--- src/rtl/fetch_sequencer.sv ---
// Program-counter sequencer for the 9-bit CPU: sequential fetch, taken branches,
// jump-table subroutine calls with a hardware return stack, returns and halt.
module fetch_sequencer #(
  parameter int PC_W       = 10,
  parameter int START_ADDR = 0,
  parameter int SUB_BASE   = 100,
  parameter int SUB_STRIDE = 16,
  parameter int STK_DEPTH  = 4
) (
  input  logic            clk,
  input  logic            reset,
  input  logic            start,
  input  logic            stall,
  input  logic            br_req,
  input  logic            br_cond,
  input  logic [7:0]      br_target,
  input  logic            jsr_req,
  input  logic [3:0]      jsr_idx,
  input  logic            rts_req,
  input  logic            halt_req,
  output logic [PC_W-1:0] pc,
  output logic            running,
  output logic            done,
  output logic            fault,
  output logic [15:0]     retired
);

  localparam int AW   = $clog2(STK_DEPTH);
  localparam int SP_W = AW + 1;

  typedef enum logic [1:0] {
    S_IDLE  = 2'd0,
    S_RUN   = 2'd1,
    S_HALT  = 2'd2,
    S_FAULT = 2'd3
  } state_t;

  state_t          r_state;
  logic [PC_W-1:0] r_pc;
  logic [SP_W-1:0] r_sp;
  logic [PC_W-1:0] r_stack [STK_DEPTH];
  logic            r_running;
  logic            r_done;
  logic            r_fault;
  logic [15:0]     r_retired;

  logic            w_do_halt;
  logic            w_do_rts;
  logic            w_do_jsr;
  logic            w_do_br;
  logic            w_stk_empty;
  logic            w_stk_full;
  logic            w_stack_err;
  logic [AW-1:0]   w_push_idx;
  logic [AW-1:0]   w_pop_idx;
  logic [PC_W-1:0] w_pc_inc;
  logic [PC_W-1:0] w_jsr_target;
  logic [PC_W-1:0] w_br_target;
  logic [PC_W-1:0] w_next_pc;
  logic [15:0]     w_retired_next;

  // Requests are resolved halt > rts > jsr > br in case the decoder ever overlaps them.
  assign w_do_halt = halt_req;
  assign w_do_rts  = !halt_req && rts_req;
  assign w_do_jsr  = !halt_req && !rts_req && jsr_req;
  assign w_do_br   = !halt_req && !rts_req && !jsr_req && br_req && br_cond;

  assign w_stk_empty = (r_sp == '0);
  assign w_stk_full  = (r_sp == SP_W'(STK_DEPTH));
  assign w_stack_err = (w_do_rts && w_stk_empty) || (w_do_jsr && w_stk_full);

  // Low pointer bits wrap correctly for the pop index even when the stack is full.
  assign w_push_idx = r_sp[AW-1:0];
  assign w_pop_idx  = r_sp[AW-1:0] - AW'(1);

  assign w_pc_inc     = r_pc + PC_W'(1);
  assign w_jsr_target = PC_W'(SUB_BASE) + PC_W'(jsr_idx) * PC_W'(SUB_STRIDE);
  assign w_br_target  = PC_W'(br_target);

  assign w_retired_next = (r_retired == 16'hFFFF) ? r_retired : r_retired + 16'd1;

  always_comb begin
    w_next_pc = w_pc_inc;
    if (w_do_halt) begin
      w_next_pc = r_pc;
    end else if (w_do_rts) begin
      w_next_pc = r_stack[w_pop_idx];
    end else if (w_do_jsr) begin
      w_next_pc = w_jsr_target;
    end else if (w_do_br) begin
      w_next_pc = w_br_target;
    end
  end

  always_ff @(posedge clk) begin
    if (reset) begin
      r_state   <= S_IDLE;
      r_pc      <= '0;
      r_sp      <= '0;
      r_running <= 1'b0;
      r_done    <= 1'b0;
      r_fault   <= 1'b0;
      r_retired <= '0;
    end else begin
      case (r_state)
        S_IDLE, S_HALT: begin
          if (start) begin
            r_state   <= S_RUN;
            r_pc      <= PC_W'(START_ADDR);
            r_sp      <= '0;
            r_retired <= '0;
            r_running <= 1'b1;
            r_done    <= 1'b0;
          end
        end
        S_RUN: begin
          if (!stall) begin
            // A stack error retires nothing and leaves pc on the offending instruction.
            if (w_stack_err) begin
              r_state   <= S_FAULT;
              r_running <= 1'b0;
              r_fault   <= 1'b1;
            end else begin
              r_pc      <= w_next_pc;
              r_retired <= w_retired_next;
              if (w_do_halt) begin
                r_state   <= S_HALT;
                r_running <= 1'b0;
                r_done    <= 1'b1;
              end
              if (w_do_rts) begin
                r_sp <= r_sp - SP_W'(1);
              end
              if (w_do_jsr) begin
                r_stack[w_push_idx] <= w_pc_inc;
                r_sp                <= r_sp + SP_W'(1);
              end
            end
          end
        end
        S_FAULT: begin
          r_state <= S_FAULT;
        end
        default: begin
          r_state <= S_IDLE;
        end
      endcase
    end
  end

  assign pc      = r_pc;
  assign running = r_running;
  assign done    = r_done;
  assign fault   = r_fault;
  assign retired = r_retired;

endmodule

--- config.mk ---
export PLATFORM = ihp-sg13g2
export DESIGN_NAME = fetch_sequencer
export DESIGN_NICKNAME = d
export VERILOG_FILES = /design/src/rtl/fetch_sequencer.sv
export SDC_FILE = /design/constraint.sdc
export NUM_CORES = 1
export LEC_CHECK = 0
export CAP_MARGIN = 20
export CORE_MARGIN = 24
export CORE_UTILIZATION = 25
export DETAILED_ROUTE_END_ITERATION = 16
export DONT_BUFFER_PORTS = 1
export PLACE_DENSITY = 0.38
export SLEW_MARGIN = 20
export SYNTH_ARGS = -nofsm -noshare
export SYNTH_HDL_FRONTEND = slang
export SYNTH_SLANG_ARGS = --single-unit
export TNS_END_PERCENT = 10
--- constraint.sdc ---
create_clock -name clk -period 1.1 [get_ports clk]
set_input_delay 0.055 -clock clk [delete_from_list [all_inputs] [get_ports clk]]
set_output_delay 0.055 -clock clk [all_outputs]
set_load 0.02 [all_outputs]
==> summary.md, run 1 <==
| Metric | Value |
|---|---|
| Status | `finished with violations` |
| Violated checks | `fanout limit, setup timing` |
| Gpl congestion | `0.490` |
| WP data arrival | `1.33 ns` |
| Ys Warns | `1` |
| Critical path's slowest cell | `dfrbpq_1` |
| Die Y | `225 um` |
| Area after DPL | `9040 um2` |
| Synthesized area per cell | `16.5 um2` |
| Global-route wire length before repair | `28,900 um` |
| Post-synthesis register bit count | `74` |
| Post-synthesis mux area share | `4.88%` |
| Worst R2R Start | `r_state[0]$_SDFFE_PP0P_` |
| Worst-Skew Late Latency | `0.30 ns` |
| Max incr delay on CP | `0.18 ns` |
| Final Max Slew Viols | `0` |
| Ratio of cells with drive above 1 in the final layout | `16.8%` |
| Design Area, Final | `10,300 um2` |
| Via count | `3,974` |
| Relative slew slack | `89.6%` |
| Multi-input gate area | `3630 um2` |
| TritonCTS buffer count | `17` |
| Post-synthesis cell area | `7800 um2` |
| Final min period | `1.16 ns` |
| XOR/XNOR Fraction of Synth Area | `1.30%` |
| Area leader, netlist | `dfrbpq_1` |
| Startpoint types | `flip-flop` |
| Commonest non-fill, non-tap cell in the layout | `buf_1` |
| Post-synthesis simple-gate area fraction | `23.5%` |
| GRT Metal3 Usage | `8.40%` |
| Area contributors post-synth | `dfrbpq_1 (46%), o21ai_1 (8.7%), nand2_1 (5.6%)` |
| Routed len/inst | `27.2 um` |
| P_leak | `1310 nW` |
| Tap cells | `0` |
| Count of final setup violators | `57` |
| Measured slew at the worst slew-check pin | `0.261 ns` |
| Initial drt markers | `118` |
| Area Growth Syn to Fin | `32.3%` |
| Dpl cells | `643` |
| Crit path from | `r_state[0]$_SDFFE_PP0P_` |
| Detailed Place HPWL | `14,800 um` |
| CTS root buf | `buf_8` |
| # IOs | `50` |
| Compound-gate portion of the synthesized area | `15.6%` |
| Finished Layout Cells | `696` |
| Max-cap violations | `0` |
| Hold depth | `4` |
| Fmax | `862 MHz` |
| First drt pass iteration count | `4` |
| Drt total wl | `19,000 um` |
| Most used routing layer | `Metal2` |
| Most used cell, CP | `buf_2` |
| Setup ws final | `-0.0605 ns` |
| Largest net degree at the start of global routing | `17` |
| Ant diodes | `0` |
| Synth top area share | `46.5%` |
| Synth unique cells | `41` |
| Crit end category | `flip-flop` |
| HP Class | `primary input to flip-flop` |
| Initial Util | `25.5%` |
| Num Clock Sinks | `74` |
| Ys flop type | `dfrbpq_1` |
| Seq. cell area | `3640 um2` |
| RSZ-0062 raised after global routing | `true` |
| Pins over their fanout limit | `1` |
| I/O Buffers | `0` |
| CP Cell Sequence | `buf_2, nand2b_2, buf_1, nor2_2, buf_2, a21oi_2, buf_2, a221oi_1, o21ai_1` |
| DIE AREA | `50,500 um2` |
| Clock Tree Buf Depth | `2` |
| Antenna-violating nets left | `0` |
| Crit path kind | `flip-flop to flip-flop` |
| GR Util Metal2 | `12.2%` |
| Hold_sp | `halt_req` |
| Remaining DRCs | `0` |
| Initial antenna violation count | `0` |
| Global Route Usage Sum | `5.06%` |
| Congestion Overflow GR | `0` |
| Layout Skew | `0.0123 ns` |
| CP required | `1.27 ns` |
| Clock Pin Slew Worst Setup and Hold Paths | `0.03 ns` |
| Commonest non-fill, non-tap cells in the layout | `buf_1 (99), o21ai_1 (75), tiehi (74)` |
| Hold violation count in the final report | `0` |
| DR vias/cell | `5.71` |
| CTS tree | `built` |
| VDD IR max | `7.09 mV` |
| Rows | `46` |
| Synthesized instance count | `472` |
| Largest family of logic cells by synthesized area | `simple AND/OR/NAND/NOR gates` |
| Core Box Area | `30,600 um2` |
| Critical path peak fanout | `4` |
| Vias in the first global route | `4,162` |
| Pwr Density | `717 nW/um2` |
| Layout Nets | `704` |
| Die X | `225 um` |
| Metal4 Usage GRT | `0%` |
| Reg2Reg Depth | `9` |
| Period utilization | `105%` |
| H-tree depth | `4` |
| Final TNS setup | `-1.81 ns` |
| Fillers | `2,049` |
| Sequential area share after synthesis | `46.5%` |
| Post-placement setup slack | `-0.101 ns` |
## report_power, final
group          internal [mW]  switching, mW
clock                   2.28          0.994
sequential              3.69         0.0181
combinational          0.171          0.237
total                   6.15           1.25
## routing by layer
metal | vias up | share of wire [%] | routed length [um]
Metal1 | 2105 | - | -
Metal2 | 1818 | 52 | 9910
Metal3 | 49 | 46 | 8770
Metal4 | 2 | 1.4 | 265
Metal5 | - | 0.011 | 2
## repair_timing
action,in CTS,in global routing
hold endpoints to repair,19,1
setup endpoints to repair,58,69
hold buffers,5,1
gates resized for setup,25,17
pin swaps,39,28
setup buffers,9,4
## synthesized netlist by cell type (all sizes together), types with 11 or more instances
cell type,count
a21oi,31
a221oi,11
and2,14
buf,37
dfrbpq,74
inv,20
nand2,62
nand3,25
nand3b,13
nand4,14
nor2,20
nor3,21
o21ai,75
## critical path: cells and delay by family (launching register included)
| family | cells | cell delay (ns) |
|---|---|---|
| AND/OR/NAND/NOR | 2 | 0.15 |
| buffers and inverters | 4 | 0.37 |
| AO/OA/AOI/OAI | 3 | 0.33 |
| flip-flops | 1 | 0.18 |
## logic make-up after synthesis
group | count (synthesis)
xor gates and xnor gates | 7
DFF | 74
buffers and inverters | 58
other | 1
muxes | 10
AOI/OAI and AO/OA | 124
and+or+nand+nor | 198
## metrics by stage
step	hold slack, ns	util, %	power (mW)
2_1_floorplan	0.173	-	4.01
6_report	0.0167	33.7	7.40
3_5_place_dp	0.121	29.5	4.10
3_3_place_gp	0.120	29.5	4.10
5_1_grt	0.0134	33.7	7.64
4_1_cts	0.00829	33.1	7.46
## flip-flops by register name, indices dropped and copies added (netlist names)
name,count
r_stack,40
retired,16
pc,10
r_sp,3
r_state,2
done,1
fault,1
running,1
## path summary, 6_finish.rpt
kind | end | slack [ns]
worst max register to register | retired[4]$_SDFFE_PP0P_ | -0.06
worst min-delay path | pc[7]$_SDFFE_PP0P_ | 0.02
worst max-delay path | retired[4]$_SDFFE_PP0P_ | -0.06
worst min register to register | r_stack[3][2]$_DFFE_PP_ | 0.28
## area by class of cell
| class | count | area share [%] |
|---|---|---|
| Sequential cell | 74 | 35.2 |
| Clock inverter | 6 | 0.317 |
| Clock buffer | 26 | 7.90 |
| Tie cell | 74 | 5.20 |
| Timing Repair Buffer | 157 | 15.1 |
| Multi-Input combinational cell | 339 | 35.1 |
| Inverter | 20 | 1.07 |
Power figures use the tool's default switching activity.
==> run 2, diff against run 1 <==
Settings changed: CORE_ASPECT_RATIO from default to 0.9.
==> run 2 against run 1 <==
Against the previous run:
- the flow still finishes with violations (fanout limit, setup timing)
- first-iteration DRC count up 24%
- wire length up 1.0%
- non-clock buffer count rose by 4
- clock power about the same
- sequential power is essentially flat
- combinational power grew 4.9%
- global-route usage rose by 0.17 points
- sequential cell count stayed put
- core utilization increased by 0.98 points
- die area hardly changed
- clock skew rose by 0.012 ns
- critical path type unchanged
- critical endpoint is now pc[9]$_SDFFE_PP0P_
- highest routed layer is now Metal4
==> summary.md, run 2 (same netlist as run 1, synthesis figures left out) <==
| Metric | Value |
|---|---|
| Initial drt markers | `146 (+24%)` |
| I/O Buffers | `0 (unchanged)` |
| CTS tree | `built` |
| Commonest non-fill, non-tap cells in the layout | `buf_1 (102), o21ai_1 (75), tiehi (74)` |
| CP required | `1.26 ns (about the same)` |
| Congestion Overflow GR | `0 (unchanged)` |
| Hold_sp | `jsr_idx[2]` |
| Flop-to-flop setup slack | `-0.1 ns (-0.03 ns)` |
| RSZ-0062 raised after global routing | `true` |
| Die X | `234 um (+4.3%)` |
| Biggest register | `r_stack` |
| Fillers | `2,031 (-0.88%)` |
| Finished Layout Cells | `700 (+0.57%)` |
| Area Growth Syn to Fin | `34.2%` |
| Antenna-violating nets left | `0 (unchanged)` |
| Fmax | `836 MHz (-2.9%)` |
| Max-cap violations | `0 (unchanged)` |
| VDD IR max | `15.4 mV (+120%)` |
| Startpoint types | `flip-flop` |
| Layout Nets | `708 (+0.57%)` |
| Largest net degree at the start of global routing | `17 (unchanged)` |
| P_leak | `1280 nW (-2.4%)` |
| Layout Skew | `0.0238 ns (+0.0116 ns)` |
| Hold violation count in the final report | `0 (unchanged)` |
| Core Box Area | `30,200 um2 (-1.4%)` |
| Crit path kind | `flip-flop to flip-flop` |
| Period utilization | `109% (+3.2 points)` |
| Design Area, Final | `10,500 um2 (+1.4%)` |
| Sequential share of power | `50.0% (-0.2 points)` |
| DIE AREA | `50,500 um2 (about the same)` |
| Detailed Place HPWL | `14,900 um (+0.44%)` |
| Max FFs per register | `40 (unchanged)` |
| Min-Delay Endpoint | `pc[6]$_SDFFE_PP0P_` |
| Finished Core Util | `34.7% (+0.98 points)` |
| Final min period | `1.20 ns (+0.0350 ns)` |
| Crit end category | `flip-flop` |
| WP data arrival | `1.36 ns (+0.03 ns)` |
| Final Max Slew Viols | `0 (unchanged)` |
| Vias in the first global route | `4,241 (+1.9%)` |
| Worst r2r dst | `pc[9]$_SDFFE_PP0P_` |
| Rows | `43 (-6.5%)` |
| Area after DPL | `9100 um2 (+0.64%)` |
| Dpl cells | `637 (-0.93%)` |
| Ratio of cells with drive above 1 in the final layout | `15.1% (-1.7 points)` |
| Worst-Skew Late Latency | `0.31 ns (about the same)` |
| First drt pass iteration count | `4 (unchanged)` |
| Hold depth | `3 (-1)` |
| Clock Pin Slew Worst Setup and Hold Paths | `0.03 ns (about the same)` |
| Ant diodes | `0 (unchanged)` |
| Tap cells | `0 (unchanged)` |
| Clock Tree Buf Depth | `2 (unchanged)` |
| Logic gate share of total power | `5.8% (+0.3 points)` |
| Reg2Reg Depth | `6 (-3)` |
| Drt total wl | `19,100 um (+1.0%)` |
| Status | `finished with violations` |
| Int Pwr | `6.17 mW (+0.40%)` |
| Die Y | `216 um (-4.0%)` |
| # IOs | `50 (unchanged)` |
| Pwr Density | `709 nW/um2 (-1.1%)` |
| Violated checks | `fanout limit, setup timing` |
| Clock power share | `44.2% (about the same)` |
| Relative slew slack | `90.0% (+0.44 points)` |
| Initial Util | `25.8% (+0.37 points)` |
| Global Route Usage Sum | `5.23% (+0.17 points)` |
| Routed len/inst | `27.3 um (+0.43%)` |
| Commonest non-fill, non-tap cell in the layout | `buf_1` |
| Num Clock Sinks | `74 (unchanged)` |
| Switching Share | `16.8% (-0.039 points)` |
| H-tree depth | `4 (unchanged)` |
| DR vias/cell | `5.66 (-0.92%)` |
| Critical path peak fanout | `3 (-1)` |
| Via count | `3,960 (-0.35%)` |
| Gpl congestion | `0.494 (+0.78%)` |
| HP Class | `primary input to flip-flop` |
| Final TNS setup | `-0.762 ns (+1.05 ns)` |
| Measured slew at the worst slew-check pin | `0.250 ns (-0.0110 ns)` |
| Net Switching | `1.25 mW (+0.12%)` |
| Pins over their fanout limit | `1 (unchanged)` |
| Post-placement setup slack | `-0.112 ns (-0.0112 ns)` |
| Worst R2R Start | `pc[3]$_SDFFE_PP0P_` |
| Setup ws final | `-0.0955 ns (-0.0350 ns)` |
| Total power | `7.42 mW (+0.35%)` |
| Count of final setup violators | `35 (-39%)` |
| CTS root buf | `buf_8` |
| TritonCTS buffer count | `17 (unchanged)` |
| Worst Hold Slack | `0.0247 ns (+0.00793 ns)` |
| Initial antenna violation count | `0 (unchanged)` |
| Global-route wire length before repair | `29,000 um (+0.45%)` |
| Remaining DRCs | `0 (unchanged)` |
-- run 2: worst max-delay path by stage --
stage | cells after the start | to | start
after global routing | 7 | retired[8]$_SDFFE_PP0P_ | r_state[0]$_SDFFE_PP0P_
after detailed placement | 6 | pc[9]$_SDFFE_PP0P_ | pc[2]$_SDFFE_PP0P_
after floorplan | 6 | pc[9]$_SDFFE_PP0P_ | pc[0]$_SDFFE_PP0P_
final | 6 | pc[9]$_SDFFE_PP0P_ | pc[3]$_SDFFE_PP0P_
after CTS | 6 | pc[9]$_SDFFE_PP0P_ | pc[2]$_SDFFE_PP0P_
after global placement | 6 | pc[9]$_SDFFE_PP0P_ | pc[2]$_SDFFE_PP0P_
-- run 2: final cells by class --
type                    count  area [um2]  share of cell area, %
inverters                  20         111                   1.06
clock buffers              26         815                   7.78
clock inverters             6        32.7                  0.312
flip-flops and latches     74        3650                   34.8
repair buffers            161        1750                   16.7
tie cells                  74         537                   5.13
multi-input cells         339        3580                   34.2
-- run 2: power by group through the flow --
stage          combinational, mW  clock, mW  sequential (mW)
4_1_cts                    0.405       3.35             3.71
3_3_place_gp               0.363          0             3.74
3_5_place_dp               0.363          0             3.74
2_1_floorplan              0.269          0             3.74
5_1_grt                    0.478       3.49             3.71
6_report                   0.429       3.28             3.71
-- run 2: metal layers --
metal | part of all wire (%) | up-vias | GRT usage [%] | wire [um]
Metal4 | 0.97 | 0 | 0 | 186
Metal1 | - | 2121 | - | -
Metal2 | 49 | 1791 | 11.6 | 9340
Metal5 | 0 | - | 0 | 0
Metal3 | 50 | 48 | 9.50 | 9620
-- run 2: what timing repair did --
item                                    CTS  global route
setup buffers                            10             4
hold buffers                              7             8
endpoints found under the hold margin    18             6
pin swaps                                41            22
endpoints found under the setup margin   63            69
resized for setup                        18            10
-- run 2: worst max-delay path, stage by stage (launching register included) --
cell	delay, ns
dfrbpq_2	0.19
nand4_1	0.11
buf_4	0.10
nor4_2	0.17
xnor2_1	0.16
nand3b_1	0.14
a221oi_1	0.17
==> run 3, diff against run 2 <==
Settings changed: CTS_CLUSTER_DIAMETER from default to 80, HOLD_SLACK_MARGIN from default to 0.12.
Clock period 1.1 ns to 1 ns, I/O delays scaled along.
==> run 3 against run 2 <==
Against the previous run:
- the flow still finishes with violations (fanout limit, setup timing)
- count of clock-buffer cells in the layout did not move
- largest cell class unchanged
- worst hold slack improved by 0.10 ns
- via count rose by 1.6%
- final area rose by 2.2%
- cell count rose by 3.7%
- largest power group unchanged
- critical path type is now primary input to flip-flop
- setup slack got worse by 0.12 ns
==> summary.md, run 3 (same netlist as run 1, synthesis figures left out) <==
| Metric | Value |
|---|---|
| DIE AREA | `50,500 um2 (unchanged)` |
| Ratio of cells with drive above 1 in the final layout | `16.1% (+0.97 points)` |
| CTS root buf | `buf_8` |
| Routed len/inst | `26.3 um (-3.8%)` |
| Antenna-violating nets left | `0 (unchanged)` |
| Clock Pin Slew Worst Setup and Hold Paths | `0.03 ns (about the same)` |
| Fmax | `825 MHz` |
| Gpl congestion | `0.495 (+0.18%)` |
| Hold_sp | `halt_req` |
| Design Area, Final | `10,700 um2 (+2.2%)` |
| TritonCTS buffer count | `17 (unchanged)` |
| Vias in the first global route | `4,220 (-0.50%)` |
| Commonest non-fill, non-tap cells in the layout | `buf_1 (118), o21ai_1 (75), tiehi (74)` |
| Hold depth | `3 (unchanged)` |
| Global-route wire length before repair | `28,700 um (-1.0%)` |
| RSZ-0062 raised after global routing | `true` |
| Count of final setup violators | `69 (+97%)` |
| Layout Skew | `0.00391 ns (-0.0199 ns)` |
| Via count | `4,023 (+1.6%)` |
| Drt total wl | `19,100 um (-0.22%)` |
| Ant diodes | `0 (unchanged)` |
| Worst R2R Start | `r_state[0]$_SDFFE_PP0P_` |
| Dpl cells | `663 (+4.1%)` |
| Rows | `43 (unchanged)` |
| Die X | `234 um (unchanged)` |
| WP data arrival | `1.39 ns (+0.03 ns)` |
| Min-Delay Endpoint | `pc[7]$_SDFFE_PP0P_` |
| P_leak | `1270 nW (-0.87%)` |
| Worst-Skew Late Latency | `0.30 ns (about the same)` |
| Reg2Reg Depth | `7 (+1)` |
| Die Y | `216 um (unchanged)` |
| Final Max Slew Viols | `0 (unchanged)` |
| Remaining DRCs | `0 (unchanged)` |
| Initial Util | `25.8% (unchanged)` |
| VDD IR max | `9.77 mV (-37%)` |
| Max incr delay on CP | `0.42 ns (+0.23 ns)` |
| Commonest non-fill, non-tap cell in the layout | `buf_1` |
| Largest net degree at the start of global routing | `17 (unchanged)` |
| Layout Nets | `734 (+3.7%)` |
| Final min period | `1.21 ns` |
| Finished Layout Cells | `726 (+3.7%)` |
| Detailed Place HPWL | `15,000 um (+0.25%)` |
| Tap cells | `0 (unchanged)` |
| Setup ws final | `-0.213 ns (-0.117 ns)` |
| Max FFs per register | `40 (unchanged)` |
| Initial drt markers | `153 (+4.8%)` |
| HP Class | `primary input to flip-flop` |
| Critical path's slowest cell | `dlygate4sd3_1` |
| Biggest register | `r_stack` |
| First drt pass iteration count | `4 (unchanged)` |
| DR vias/cell | `5.54 (-2.0%)` |
| Initial antenna violation count | `0 (unchanged)` |
| # IOs | `50 (unchanged)` |
| Worst r2r dst | `retired[7]$_SDFFE_PP0P_` |
| I/O Buffers | `0 (unchanged)` |
| Max-cap violations | `0 (unchanged)` |
| CP Cell Sequence | `dlygate4sd3_1, buf_2, inv_2, a221oi_1, buf_4, buf_1, nand3b_1, o21ai_1` |
| Flop-to-flop setup slack | `-0.21 ns (-0.12 ns)` |
| Pins over their fanout limit | `2 (+1)` |
| Relative slew slack | `85.7% (-4.3 points)` |
| Measured slew at the worst slew-check pin | `0.358 ns (+0.108 ns)` |
| Final TNS setup | `-9.89 ns (-9.13 ns)` |
| Status | `finished with violations` |
| Area Growth Syn to Fin | `37.2%` |
| Violated checks | `fanout limit, setup timing` |
| Startpoint types | `primary input` |
| Period utilization | `121%` |
| Hold violation count in the final report | `0 (unchanged)` |
| CP required | `1.17 ns (-0.09 ns)` |
| Global Route Usage Sum | `5.16% (-0.065 points)` |
| CTS tree | `built` |
| Crit path kind | `primary input to flip-flop` |
| Critical path peak fanout | `8 (+5)` |
| Core Box Area | `30,200 um2 (unchanged)` |
| Num Clock Sinks | `74 (unchanged)` |
| Crit end category | `flip-flop` |
| Area after DPL | `9300 um2 (+2.2%)` |
| H-tree depth | `4 (unchanged)` |
| Pwr Density | `766 nW/um2 (+8.0%)` |
| Clock Tree Buf Depth | `2 (unchanged)` |
| Congestion Overflow GR | `0 (unchanged)` |
-- run 3: metal layers --
metal	up-vias	wire, um	track usage [%]
Metal5	-	5	0
Metal4	2	249	0
Metal3	49	9360	9.17
Metal2	1809	9490	11.7
Metal1	2163	-	-
-- run 3: worst max-delay path, delay by kind of cell --
kind                   cells  cell delay (ns)
AOI/OAI and AO/OA          2             0.30
buffers and inverters      5             0.94
and+or+nand+nor            1             0.08
-- run 3: through the flow --
| step | power [mW] | hold WS, ns | utilization, % | worst slack (ns) |
|---|---|---|---|---|
| 2_1_floorplan | 4.42 | 0.168 | - | -0.183 |
| 3_3_place_gp | 4.54 | 0.118 | 30.8 | -0.250 |
| 3_5_place_dp | 4.54 | 0.113 | 30.8 | -0.280 |
| 4_1_cts | 8.23 | -0.216 | 34.6 | -0.208 |
| 5_1_grt | 8.45 | 0.139 | 35.4 | -0.350 |
| 6_report | 8.19 | 0.128 | 35.4 | -0.213 |
-- run 3: worst max path at each step --
stage / start / endpoint / slack (ns) / cells past startpoint
6_report: halt_req / retired[7]$_SDFFE_PP0P_ / -0.21 / 8
4_1_cts: retired[0]$_SDFFE_PP0P_ / retired[8]$_SDFFE_PP0P_ / -0.21 / 7
3_5_place_dp: retired[2]$_SDFFE_PP0P_ / retired[8]$_SDFFE_PP0P_ / -0.28 / 6
3_3_place_gp: retired[3]$_SDFFE_PP0P_ / retired[8]$_SDFFE_PP0P_ / -0.25 / 6
2_1_floorplan: pc[0]$_SDFFE_PP0P_ / pc[9]$_SDFFE_PP0P_ / -0.18 / 6
5_1_grt: r_state[0]$_SDFFE_PP0P_ / retired[8]$_SDFFE_PP0P_ / -0.35 / 6
-- run 3: area by class of cell --
cell class,instances,area [um2]
tie,74,537
timing repair buffer,187,1950
inverter,20,111
clock buffer,26,815
fill,2008,19500
multi-input combinational,339,3610
sequential,74,3640
clock inverter,6,32.7
-- run 3: power breakdown --
group          internal (mW)  switching [mW]
Clock                   2.51            1.09
Sequential              4.06          0.0193
Combinational          0.228           0.280
-- run 3: repair_timing --
action                                  CTS  global route
hold buffers                             10             9
pin swaps                                62            11
endpoints found under the setup margin   69            72
resized for setup                        29            11
setup buffers                             6             5
cloned                                    0             0
endpoints found under the hold margin    34            20
